===== config.mk =====
export PLATFORM = asap7
export DESIGN_NAME = instr_fetch_unit_flat
export DESIGN_NICKNAME = d
export VERILOG_FILES = /design/src/rtl/instr_fetch_unit_if.sv /design/src/rtl/instr_fetch_unit.sv /design/src/flat_wrapper.sv
export SDC_FILE = /design/constraint.sdc
export NUM_CORES = 1
export LEC_CHECK = 0
export BUFFER_PORTS_ARGS = -buffer_cell BUFx2_ASAP7_75t_R
export CAP_MARGIN = 5
export CELL_PAD_IN_SITES_DETAIL_PLACEMENT = 1
export CELL_PAD_IN_SITES_GLOBAL_PLACEMENT = 1
export CORE_ASPECT_RATIO = 1.1
export CORE_MARGIN = 1
export CORE_UTILIZATION = 50
export CORNER = BC
export CTS_CLUSTER_SIZE = 12
export DETAILED_ROUTE_END_ITERATION = 8
export PLACE_DENSITY = 0.95
export SYNTH_ARGS = -nofsm -noshare
export SYNTH_HDL_FRONTEND = slang
export SYNTH_SLANG_ARGS = --single-unit

===== constraint.sdc =====
# times in ps, capacitances in fF
create_clock -name CLK -period 440 [get_ports CLK]
set_clock_uncertainty 5 [all_clocks]
set_input_delay 132 -clock CLK [delete_from_list [all_inputs] [get_ports CLK]]
set_output_delay 132 -clock CLK [all_outputs]
set_load 0.5 [all_outputs]

===== src/rtl/instr_fetch_unit_if.sv =====
// Bundle of the instruction-memory request/response and decode hand-off signals
// for the fetch unit; master is the fetch unit's own view.
interface instr_fetch_unit_if #(
   parameter int ADDR_W  = 64,
   parameter int INSTR_W = 32
);
   logic               ImemReqValid;
   logic               ImemReqReady;
   logic [ADDR_W-1:0]  ImemReqAddr;
   logic               ImemRspValid;
   logic [INSTR_W-1:0] ImemRspData;
   logic               RedirectValid;
   logic [ADDR_W-1:0]  RedirectPC;
   logic               FetchValid;
   logic               FetchReady;
   logic [INSTR_W-1:0] FetchInstr;
   logic [ADDR_W-1:0]  FetchPC;

   modport master (
      output ImemReqValid, ImemReqAddr, FetchValid, FetchInstr, FetchPC,
      input  ImemReqReady, ImemRspValid, ImemRspData, RedirectValid, RedirectPC, FetchReady
   );

   modport slave (
      input  ImemReqValid, ImemReqAddr, FetchValid, FetchInstr, FetchPC,
      output ImemReqReady, ImemRspValid, ImemRspData, RedirectValid, RedirectPC, FetchReady
   );
endinterface


===== src/rtl/instr_fetch_unit.sv =====
// Instruction fetch: issues in-order word fetches at the fetch PC, buffers returned
// instructions with their PCs, and drops stale responses after a branch redirect.
module instr_fetch_unit #(
   parameter int                ADDR_W     = 64,
   parameter int                INSTR_W    = 32,
   parameter logic [ADDR_W-1:0] RESET_PC   = '0,
   parameter int                FIFO_DEPTH = 2
) (
   input  logic CLK,
   input  logic Reset_n,
   instr_fetch_unit_if.master bus
);
   localparam int CW = $clog2(FIFO_DEPTH + 1);
   localparam int PW = (FIFO_DEPTH > 1) ? $clog2(FIFO_DEPTH) : 1;

   logic [ADDR_W-1:0]  fpc_q, fpc_d, rpc_q, rpc_d;
   logic [CW-1:0]      out_q, out_d, drop_q, drop_d, cnt_q, cnt_d;
   logic [PW-1:0]      rd_q, rd_d, wr_q, wr_d;
   logic [ADDR_W-1:0]  pc_mem_q  [FIFO_DEPTH];
   logic [INSTR_W-1:0] ins_mem_q [FIFO_DEPTH];

   logic credit_ok, req_valid, req_fire, rsp_ok, fetch_valid, push, pop;

   function automatic logic [PW-1:0] ptr_inc(input logic [PW-1:0] p);
      return (p == PW'(FIFO_DEPTH - 1)) ? '0 : p + PW'(1);
   endfunction

   // Credit counts only registered occupancy, so a same-cycle pop frees nothing.
   assign credit_ok   = ({1'b0, out_q} + {1'b0, cnt_q}) < (CW + 1)'(FIFO_DEPTH);
   assign req_valid   = Reset_n && !bus.RedirectValid && credit_ok;
   assign req_fire    = req_valid && bus.ImemReqReady;
   assign rsp_ok      = bus.ImemRspValid && (out_q != '0);
   assign fetch_valid = (cnt_q != '0) && !bus.RedirectValid;

   always_comb begin
      fpc_d  = fpc_q;
      rpc_d  = rpc_q;
      out_d  = out_q;
      drop_d = drop_q;
      cnt_d  = cnt_q;
      rd_d   = rd_q;
      wr_d   = wr_q;
      push   = 1'b0;
      pop    = 1'b0;
      if (bus.RedirectValid) begin
         // Every request still in flight belongs to the old path.
         fpc_d  = bus.RedirectPC;
         rpc_d  = bus.RedirectPC;
         out_d  = out_q - CW'(rsp_ok);
         drop_d = out_q - CW'(rsp_ok);
         cnt_d  = '0;
         rd_d   = '0;
         wr_d   = '0;
      end else begin
         if (req_fire) fpc_d = fpc_q + ADDR_W'(1);
         out_d = out_q + CW'(req_fire) - CW'(rsp_ok);
         if (rsp_ok) begin
            if (drop_q != '0) begin
               drop_d = drop_q - CW'(1);
            end else begin
               push  = 1'b1;
               rpc_d = rpc_q + ADDR_W'(1);
            end
         end
         pop = fetch_valid && bus.FetchReady;
         if (push) wr_d = ptr_inc(wr_q);
         if (pop)  rd_d = ptr_inc(rd_q);
         cnt_d = cnt_q + CW'(push) - CW'(pop);
      end
   end

   always_ff @(posedge CLK or negedge Reset_n) begin
      if (!Reset_n) begin
         fpc_q  <= RESET_PC;
         rpc_q  <= RESET_PC;
         out_q  <= '0;
         drop_q <= '0;
         cnt_q  <= '0;
         rd_q   <= '0;
         wr_q   <= '0;
      end else begin
         fpc_q  <= fpc_d;
         rpc_q  <= rpc_d;
         out_q  <= out_d;
         drop_q <= drop_d;
         cnt_q  <= cnt_d;
         rd_q   <= rd_d;
         wr_q   <= wr_d;
      end
   end

   always_ff @(posedge CLK) begin
      if (push) begin
         pc_mem_q[wr_q]  <= rpc_q;
         ins_mem_q[wr_q] <= bus.ImemRspData;
      end
   end

   assign bus.ImemReqValid = req_valid;
   assign bus.ImemReqAddr  = fpc_q;
   assign bus.FetchValid   = fetch_valid;
   assign bus.FetchInstr   = (cnt_q != '0) ? ins_mem_q[rd_q] : '0;
   assign bus.FetchPC      = (cnt_q != '0) ? pc_mem_q[rd_q]  : '0;

`ifndef SYNTHESIS
   a_rsp_has_request: assert property (@(posedge CLK) disable iff (!Reset_n)
      bus.ImemRspValid |-> (out_q != '0))
      else $error("instruction response with no outstanding request");
`endif
endmodule


===== src/flat_wrapper.sv =====
// flat-port wrapper written by rule: the top's interface ports become plain ports
module instr_fetch_unit_flat 
#(
   parameter int                ADDR_W     = 64,
   parameter int                INSTR_W    = 32,
   parameter logic [ADDR_W-1:0] RESET_PC   = '0,
   parameter int                FIFO_DEPTH = 2
)
  (CLK, Reset_n, bus_ImemReqValid, bus_ImemReqAddr, bus_FetchValid, bus_FetchInstr, bus_FetchPC, bus_ImemReqReady, bus_ImemRspValid, bus_ImemRspData, bus_RedirectValid, bus_RedirectPC, bus_FetchReady);
  instr_fetch_unit_if #(.ADDR_W(ADDR_W), .INSTR_W(INSTR_W)) bus_i ();
  input  logic CLK;
  input  logic Reset_n;
  output wire logic [$bits(bus_i.ImemReqValid)-1:0] bus_ImemReqValid;
  output wire logic [$bits(bus_i.ImemReqAddr)-1:0] bus_ImemReqAddr;
  output wire logic [$bits(bus_i.FetchValid)-1:0] bus_FetchValid;
  output wire logic [$bits(bus_i.FetchInstr)-1:0] bus_FetchInstr;
  output wire logic [$bits(bus_i.FetchPC)-1:0] bus_FetchPC;
  input wire logic [$bits(bus_i.ImemReqReady)-1:0] bus_ImemReqReady;
  input wire logic [$bits(bus_i.ImemRspValid)-1:0] bus_ImemRspValid;
  input wire logic [$bits(bus_i.ImemRspData)-1:0] bus_ImemRspData;
  input wire logic [$bits(bus_i.RedirectValid)-1:0] bus_RedirectValid;
  input wire logic [$bits(bus_i.RedirectPC)-1:0] bus_RedirectPC;
  input wire logic [$bits(bus_i.FetchReady)-1:0] bus_FetchReady;
  assign bus_ImemReqValid = bus_i.ImemReqValid;
  assign bus_ImemReqAddr = bus_i.ImemReqAddr;
  assign bus_FetchValid = bus_i.FetchValid;
  assign bus_FetchInstr = bus_i.FetchInstr;
  assign bus_FetchPC = bus_i.FetchPC;
  assign bus_i.ImemReqReady = bus_ImemReqReady;
  assign bus_i.ImemRspValid = bus_ImemRspValid;
  assign bus_i.ImemRspData = bus_ImemRspData;
  assign bus_i.RedirectValid = bus_RedirectValid;
  assign bus_i.RedirectPC = bus_RedirectPC;
  assign bus_i.FetchReady = bus_FetchReady;
  instr_fetch_unit #(.ADDR_W(ADDR_W), .INSTR_W(INSTR_W), .RESET_PC(RESET_PC), .FIFO_DEPTH(FIFO_DEPTH)) u_core (.CLK(CLK), .Reset_n(Reset_n), .bus(bus_i));
endmodule

==> metrics.md, run 1 <==
| Metric | Value |
|---|---|
| Outcome | finished, final reports clean |
| RSZ-0062 raised after global routing | no |
| Slew headroom | 17.9% |
| Die Wd | 23.5 um |
| Placer Congestion | around 0.57 |
| Vias in the first global route | 18,575 |
| Worst Setup Slack, final | 18.4 ps |
| Die area | around 600 um2 |
| Post-synth cell types | 38 |
| Cell leakage power | 167 nW |
| Final Cycle Share | between 90 and 100% |
| Post-CTS Setup Bufs | 0 |
| Die height | 25.6 um |
| GRT Total Usage | a little over an eighth |
| Synth area leaders | DFFHQNx1, DFFASRHQNx1, AO21x1 |
| CTS max path bufs | 3 |
| P&R area growth vs syn | 13.5% |
| Synth Flop Type | DFFHQNx1 |
| Least-Margin Pin Slew | 263 ps |
| TritonCTS sink count | around 330 |
| Mapped Cells | 1,922 |
| Critical path type | reg -> out |
| Ports | ~260 |
| Clock latency on the worst-skew pair | 77 ps |
| Drt initial violations | approximately 600 |
| Pre-antenna DRT Iters | 4 |
| Yosys warns | 1 |
| Via density | roughly 8.2 |
| Largest area contributor in the netlist | DFFHQNx1 |
| Pins Over Slew Limit | 0 |
| Pwr/cell area | around 13,000 nW/um2 |
| Hold crit path type | reg -> reg |
| Drt drc | 0 |
| Final antenna-violating net count | 0 |
| Filler instances | roughly 3,600 |
| Worst-path clk slew | 10 ps |
| Hold Buf Count CTS | 0 |
| Share of cells above drive strength 1 | 29.8% |
| Crit path DAT | 285 ps |
| Largest net degree at the start of global routing | between 100 and 150 |
| Ant diodes | 0 |
| Switching power | approximately 1.1 mW |
| Internal power | 2.70 mW |
| Row Count | a little under 90 |
| Clk root buf | BUFx8 |
| CP Data Required Time | 303 ps |
| Design area | 288 um2 |
| Most common cell in the netlist | INVx1 |
| Via count of the routed design | roughly 20,000 |
| Initial Utilization | 50.4% |
| FMAX | roughly 2.4 GHz |
| CTS H-tree lvls | 1 |
| Post-place setup slack | between 70 and 80 ps |
| Overflow after GRT | 0 |
| Worst setup SP type | flip-flop |
| First-pass GRT wire length | roughly 10,000 um |
| Syn avg cell area | around 0.13 um2 |
| Final setup violation count | 0 |
| Minimum clock period | approximately 420 ps |
| Max-cap violations | 0 |
| Gate power share | 21.9% |
| Placed cell areas | ~280 um2 |
| Hpwl dp | approximately 5000 um |
| Clk pwr share | 29.0% |
| Synth Register Bits | 328 |
| Maximum vdd drop | between 7 and 8 mV |
| Post-cts resize count | 0 |
| Hold Crit Depth | 1 |
| Final Hold Fails | 0 |
| CTS tree | built |
| I/O Buffers | approximately 260 |
| Sequential fraction of design power | between 40% and 50% |
| Sequential area share after synthesis | a little over two fifths |
| Final #Nets | between 2,000 and 2,500 |
| Asr flop ratio synth | between 40% and 50% |
| Worst R2R Path Depth | 7 |
| Setup crit end kind | output pin |
| Netlist Area Pre-Place | approximately 250 um2 |
| Average wire per cell in the routed design | 2.80 um |
| Yosys top cell area share | 22.1% |
| Num CTS Buffers | 31 |
| CP Max Fanout | between 40 and 50 |
| Switching part of the total power | about 29% |
| Final WL | 6790 um |
| Total negative setup slack | 0 ps |
| Core area | 504 um2 |
| Post-synth top cells | INVx1, DFFHQNx1, AO21x1 |
[critical path: stages, from the launching register on]
cell         delay (ps)
DFFASRHQNx1          62
NAND2x2              32
BUFx6f               30
OA211x2              42
BUFx2                15
[power groups by stage]
stage	combinational [mW]	clock, mW	sequential [mW]
5_1_grt	0.878	1.14	1.88
3_3_place_gp	0.803	0	1.88
2_1_floorplan	0.686	0	1.84
6_report	0.834	1.10	1.87
3_5_place_dp	0.827	0	1.89
4_1_cts	0.833	1.10	1.87
[sequential cells by signal, indices dropped and copies added (netlist names)]
signal                  flops
u_core.rpc_q               64
u_core.rd_q                 1
u_core.pc_mem_q           128
u_core.drop_q               2
u_core.out_q                2
u_core.ins_mem_q           64
u_core.cnt_q                2
u_core.wr_q                 1
u_core.bus.ImemReqAddr     64
[path summary, 6_finish.rpt]
path,start,end,slack [ps]
worst max-delay path,u_core.cnt_q[1],bus_FetchInstr[20],18
worst min-delay path,u_core.pc_mem_q[0][5],u_core.pc_mem_q[0][5],32
worst max register to register,u_core.bus.ImemReqAddr[0],u_core.bus.ImemReqAddr[60],115
worst min register to register,u_core.pc_mem_q[0][5],u_core.pc_mem_q[0][5],32
max in group asynchronous,Reset_n,u_core.rpc_q[49],220
min in group asynchronous,Reset_n,u_core.rpc_q[16],80
[cells in the final DEF (no fill, tap or decap), types with 9 or more instances in the layout]
cell,Yosys,final
OR3x1,76,76
AND4x1,9,9
DFFASRHQNx1,136,136
OR5x1,31,31
BUFx6f,1,12
AO221x1,21,21
BUFx3,2,22
OR2x2,34,34
NAND2x1,185,183
NOR2x1,58,58
AND3x1,112,111
XOR2x2,29,29
OA21x2,78,78
AOI21x1,73,73
AO22x1,14,14
OAI21x1,20,20
DFFHQNx1,192,192
TIEHIx1,1,136
AND2x2,54,53
INVx1,197,196
OA211x2,105,105
BUFx2,144,276
BUFx16f,0,28
AO21x1,186,186
OR4x1,92,92
AO32x1,23,23
[routing by layer]
layer	up-vias	global-route usage, %	wire, um
M7	-	0	0
M6	0	0	0
M5	0	2.07	162
M4	176	4.00	921
M3	1508	27.4	3330
M2	11074	30.5	2370
M1	7229	-	-
[kinds of logic (layout without fill, tap and decap cells)]
group	count (synthesis)	after routing	synth area share [%]
other cells	1	136	0.0172
xor+xnor	37	37	2.34
buf+inv	344	539	7.66
flops	328	328	42.4
compound gates	544	544	23.3
simple gates	668	668	24.3
[layout make-up]
type	count	area [um2]	share of cell area, %
clock buffer	45	10.5	3.66
clock inverter	1	0.321	0.111
inverter	197	8.63	3.00
multi-input combinational	1249	127	44.1
sequential	328	108	37.4
tap	174	5.07	1.76
tie	136	5.95	2.07
timing repair buffer	296	22.8	7.91
[per-stage QoR]
stage          std cells  power, mW  utilization (%)  hold slack [ps]
2_1_floorplan       2057       2.53                -             30.5
3_3_place_gp        2380       2.68             55.0             31.2
3_5_place_dp        2380       2.72             55.0             31.6
4_1_cts             2426       3.80             57.2             31.9
5_1_grt             2426       3.90             57.2             32.6
6_report            2426       3.80             57.2             31.7
Power figures use the tool's default switching activity.
==> run 2: changes to the inputs <==
--- a/config.mk
+++ b/config.mk
@@ -9,7 +9,6 @@
 export CAP_MARGIN = 5
 export CELL_PAD_IN_SITES_DETAIL_PLACEMENT = 1
 export CELL_PAD_IN_SITES_GLOBAL_PLACEMENT = 1
-export CORE_ASPECT_RATIO = 1.1
 export CORE_MARGIN = 1
 export CORE_UTILIZATION = 50
 export CORNER = BC
==> run 2 against run 1 <==
Hold slack about the same; sequential share of layout area up 0.068 points; register-to-register slack worse by 12 ps; first-iteration DRC count fell by 2.5%; design area is 0.18% lower; flip-flop and latch count is the same; critical path depth unchanged.
==> metrics.md, run 2 (synthesized netlist as in run 1, its figures left out) <==
| Metric | Value |
|---|---|
| Max-cap violations | 0 |
| Final #Nets | roughly 2,300 |
| WP buf/inv | 2 |
| TritonCTS sink count | about 330 |
| Num CTS Buffers | 31 |
| Die height | approximately 25 um |
| Max FFs per register | ~130 |
| Overflow after GRT | 0 |
| Via count of the routed design | between 15,000 and 20,000 |
| Filler instances | around 3,500 |
| Vias in the first global route | 18,537 |
| CTS max path bufs | 3 |
| Outcome | finished, final reports clean |
| Clk root buf | BUFx8 |
| Via density | a little over 8 |
| Worst path slowest cell | DFFASRHQNx1 |
| I/O Buffers | ~260 |
| Worst Setup Slack, final | roughly 26 ps |
| Minimum clock period | about 410 ps |
| Hold crit path type | reg -> reg |
| Least-Margin Pin Slew | between 200 and 250 ps |
| FMAX | 2.41 GHz |
| M4 routed WL | ~960 um |
| Top delay family on crit path | flip-flops |
| Ant diodes | 0 |
| Post-place setup slack | 62.5 ps |
| M2 wire length | between 2000 and 2500 um |
| Worst setup SP type | flip-flop |
| Final setup violation count | 0 |
| Ports | 264 |
| Pwr/cell area | 13,300 nW/um2 |
| Clock latency on the worst-skew pair | between 70 and 80 ps |
| Final antenna-violating net count | 0 |
| Maximum vdd drop | 4.98 mV |
| Share of cells above drive strength 1 | between 20% and 30% |
| Drt initial violations | between 500 and 600 |
| Pins Over Slew Limit | 0 |
| Crit path DAT | roughly 280 ps |
| Setup crit end kind | output pin |
| First-pass GRT wire length | 10,300 um |
| Worst-path clk slew | ~10 ps |
| Finished Core Util | 57.1% |
| Row Count | a little over 80 |
| Reg with most FFs | u_core.pc_mem_q |
| Critical path type | reg -> out |
| Hold Buf Count CTS | 0 |
| Average wire per cell in the routed design | around 2.8 um |
| Placer Congestion | 0.580 |
| Die area | 602 um2 |
| Final Cycle Share | approximately 94% |
| Largest net degree at the start of global routing | between 100 and 150 |
| GRT Total Usage | roughly an eighth |
| Post-cts resize count | 0 |
| Pre-antenna DRT Iters | 5 |
| CTS tree | built |
| Crit-path max cell delay | approximately 61 ps |
| CP Max Fanout | between 50 and 60 |
| Most frequent cells in the layout | BUFx2, INVx1, DFFHQNx1 |
| DR WL M3 | 3260 um |
| CTS H-tree lvls | 1 |
| Final WL | around 6800 um |
| Slew headroom | 30.6% |
| Core area | approximately 500 um2 |
| Chain of cells forming the critical path | NAND2x2 > BUFx6f > OA211x2 > BUFx2 |
| Commonest non-fill, non-tap cell in the layout | BUFx2 |
| Drt drc | 0 |
| Post-CTS Setup Bufs | 0 |
| Cell leakage power | 166 nW |
| Initial Utilization | between 50 and 60% |
| Hpwl dp | 4970 um |
| P&R area growth vs syn | 13.3% |
| Die Wd | about 25 um |
| Total negative setup slack | 0 ps |
| Final Hold Fails | 0 |
| CP Data Required Time | slightly above 300 ps |
| RSZ-0062 raised after global routing | no |
run 2: power by group:
part	switching, mW	internal, mW
registers	0.278	1.59
clock network	0.451	0.665
logic	0.383	0.448
run 2: worst paths after layout:
kind | cells after the start | end | start | slack, ps
max | 4 | bus_FetchPC[58] | u_core.cnt_q[1] | 26
max reg2reg | 6 | u_core.bus.ImemReqAddr[55] | u_core.bus.ImemReqAddr[0] | 104
max in group asynchronous | 3 | u_core.rpc_q[50] | Reset_n | 227
min | 1 | u_core.pc_mem_q[0][60] | u_core.pc_mem_q[0][60] | 32
min reg2reg | 1 | u_core.pc_mem_q[0][60] | u_core.pc_mem_q[0][60] | 32
min in group asynchronous | 2 | u_core.bus.ImemReqAddr[0] | Reset_n | 79
run 2: routing by layer:
metal / share of wire, % / track usage (%) / up-vias
M5: 2.0 / 1.94 / 0
M6: 0 / 0 / 0
M1: - / - / 7221
M3: 48 / 26.2 / 1545
M2: 36 / 31.4 / 11064
M4: 14 / 4.28 / 157
M7: 0 / 0 / -
run 2: area by class of cell:
type	instances	area (um2)	area share (%)
clock buffer	45	10.5	3.66
clock inverter	2	0.467	0.162
inverter	197	8.63	3.00
multi-input combinational	1249	127	44.2
sequential	328	108	37.4
tap	166	4.84	1.68
tie	136	5.95	2.07
timing repair buffer	291	22.3	7.77
run 2: through the flow:
stage	area (um2)	hold WS, ps	power (mW)	cells
CTS	287	31.9	3.81	2414
floorplan	260	30.5	2.53	2057
global route	287	32.8	3.92	2414
finish	287	31.7	3.81	2414
global placement	276	31.2	2.68	2367
detailed placement	276	31.6	2.71	2367
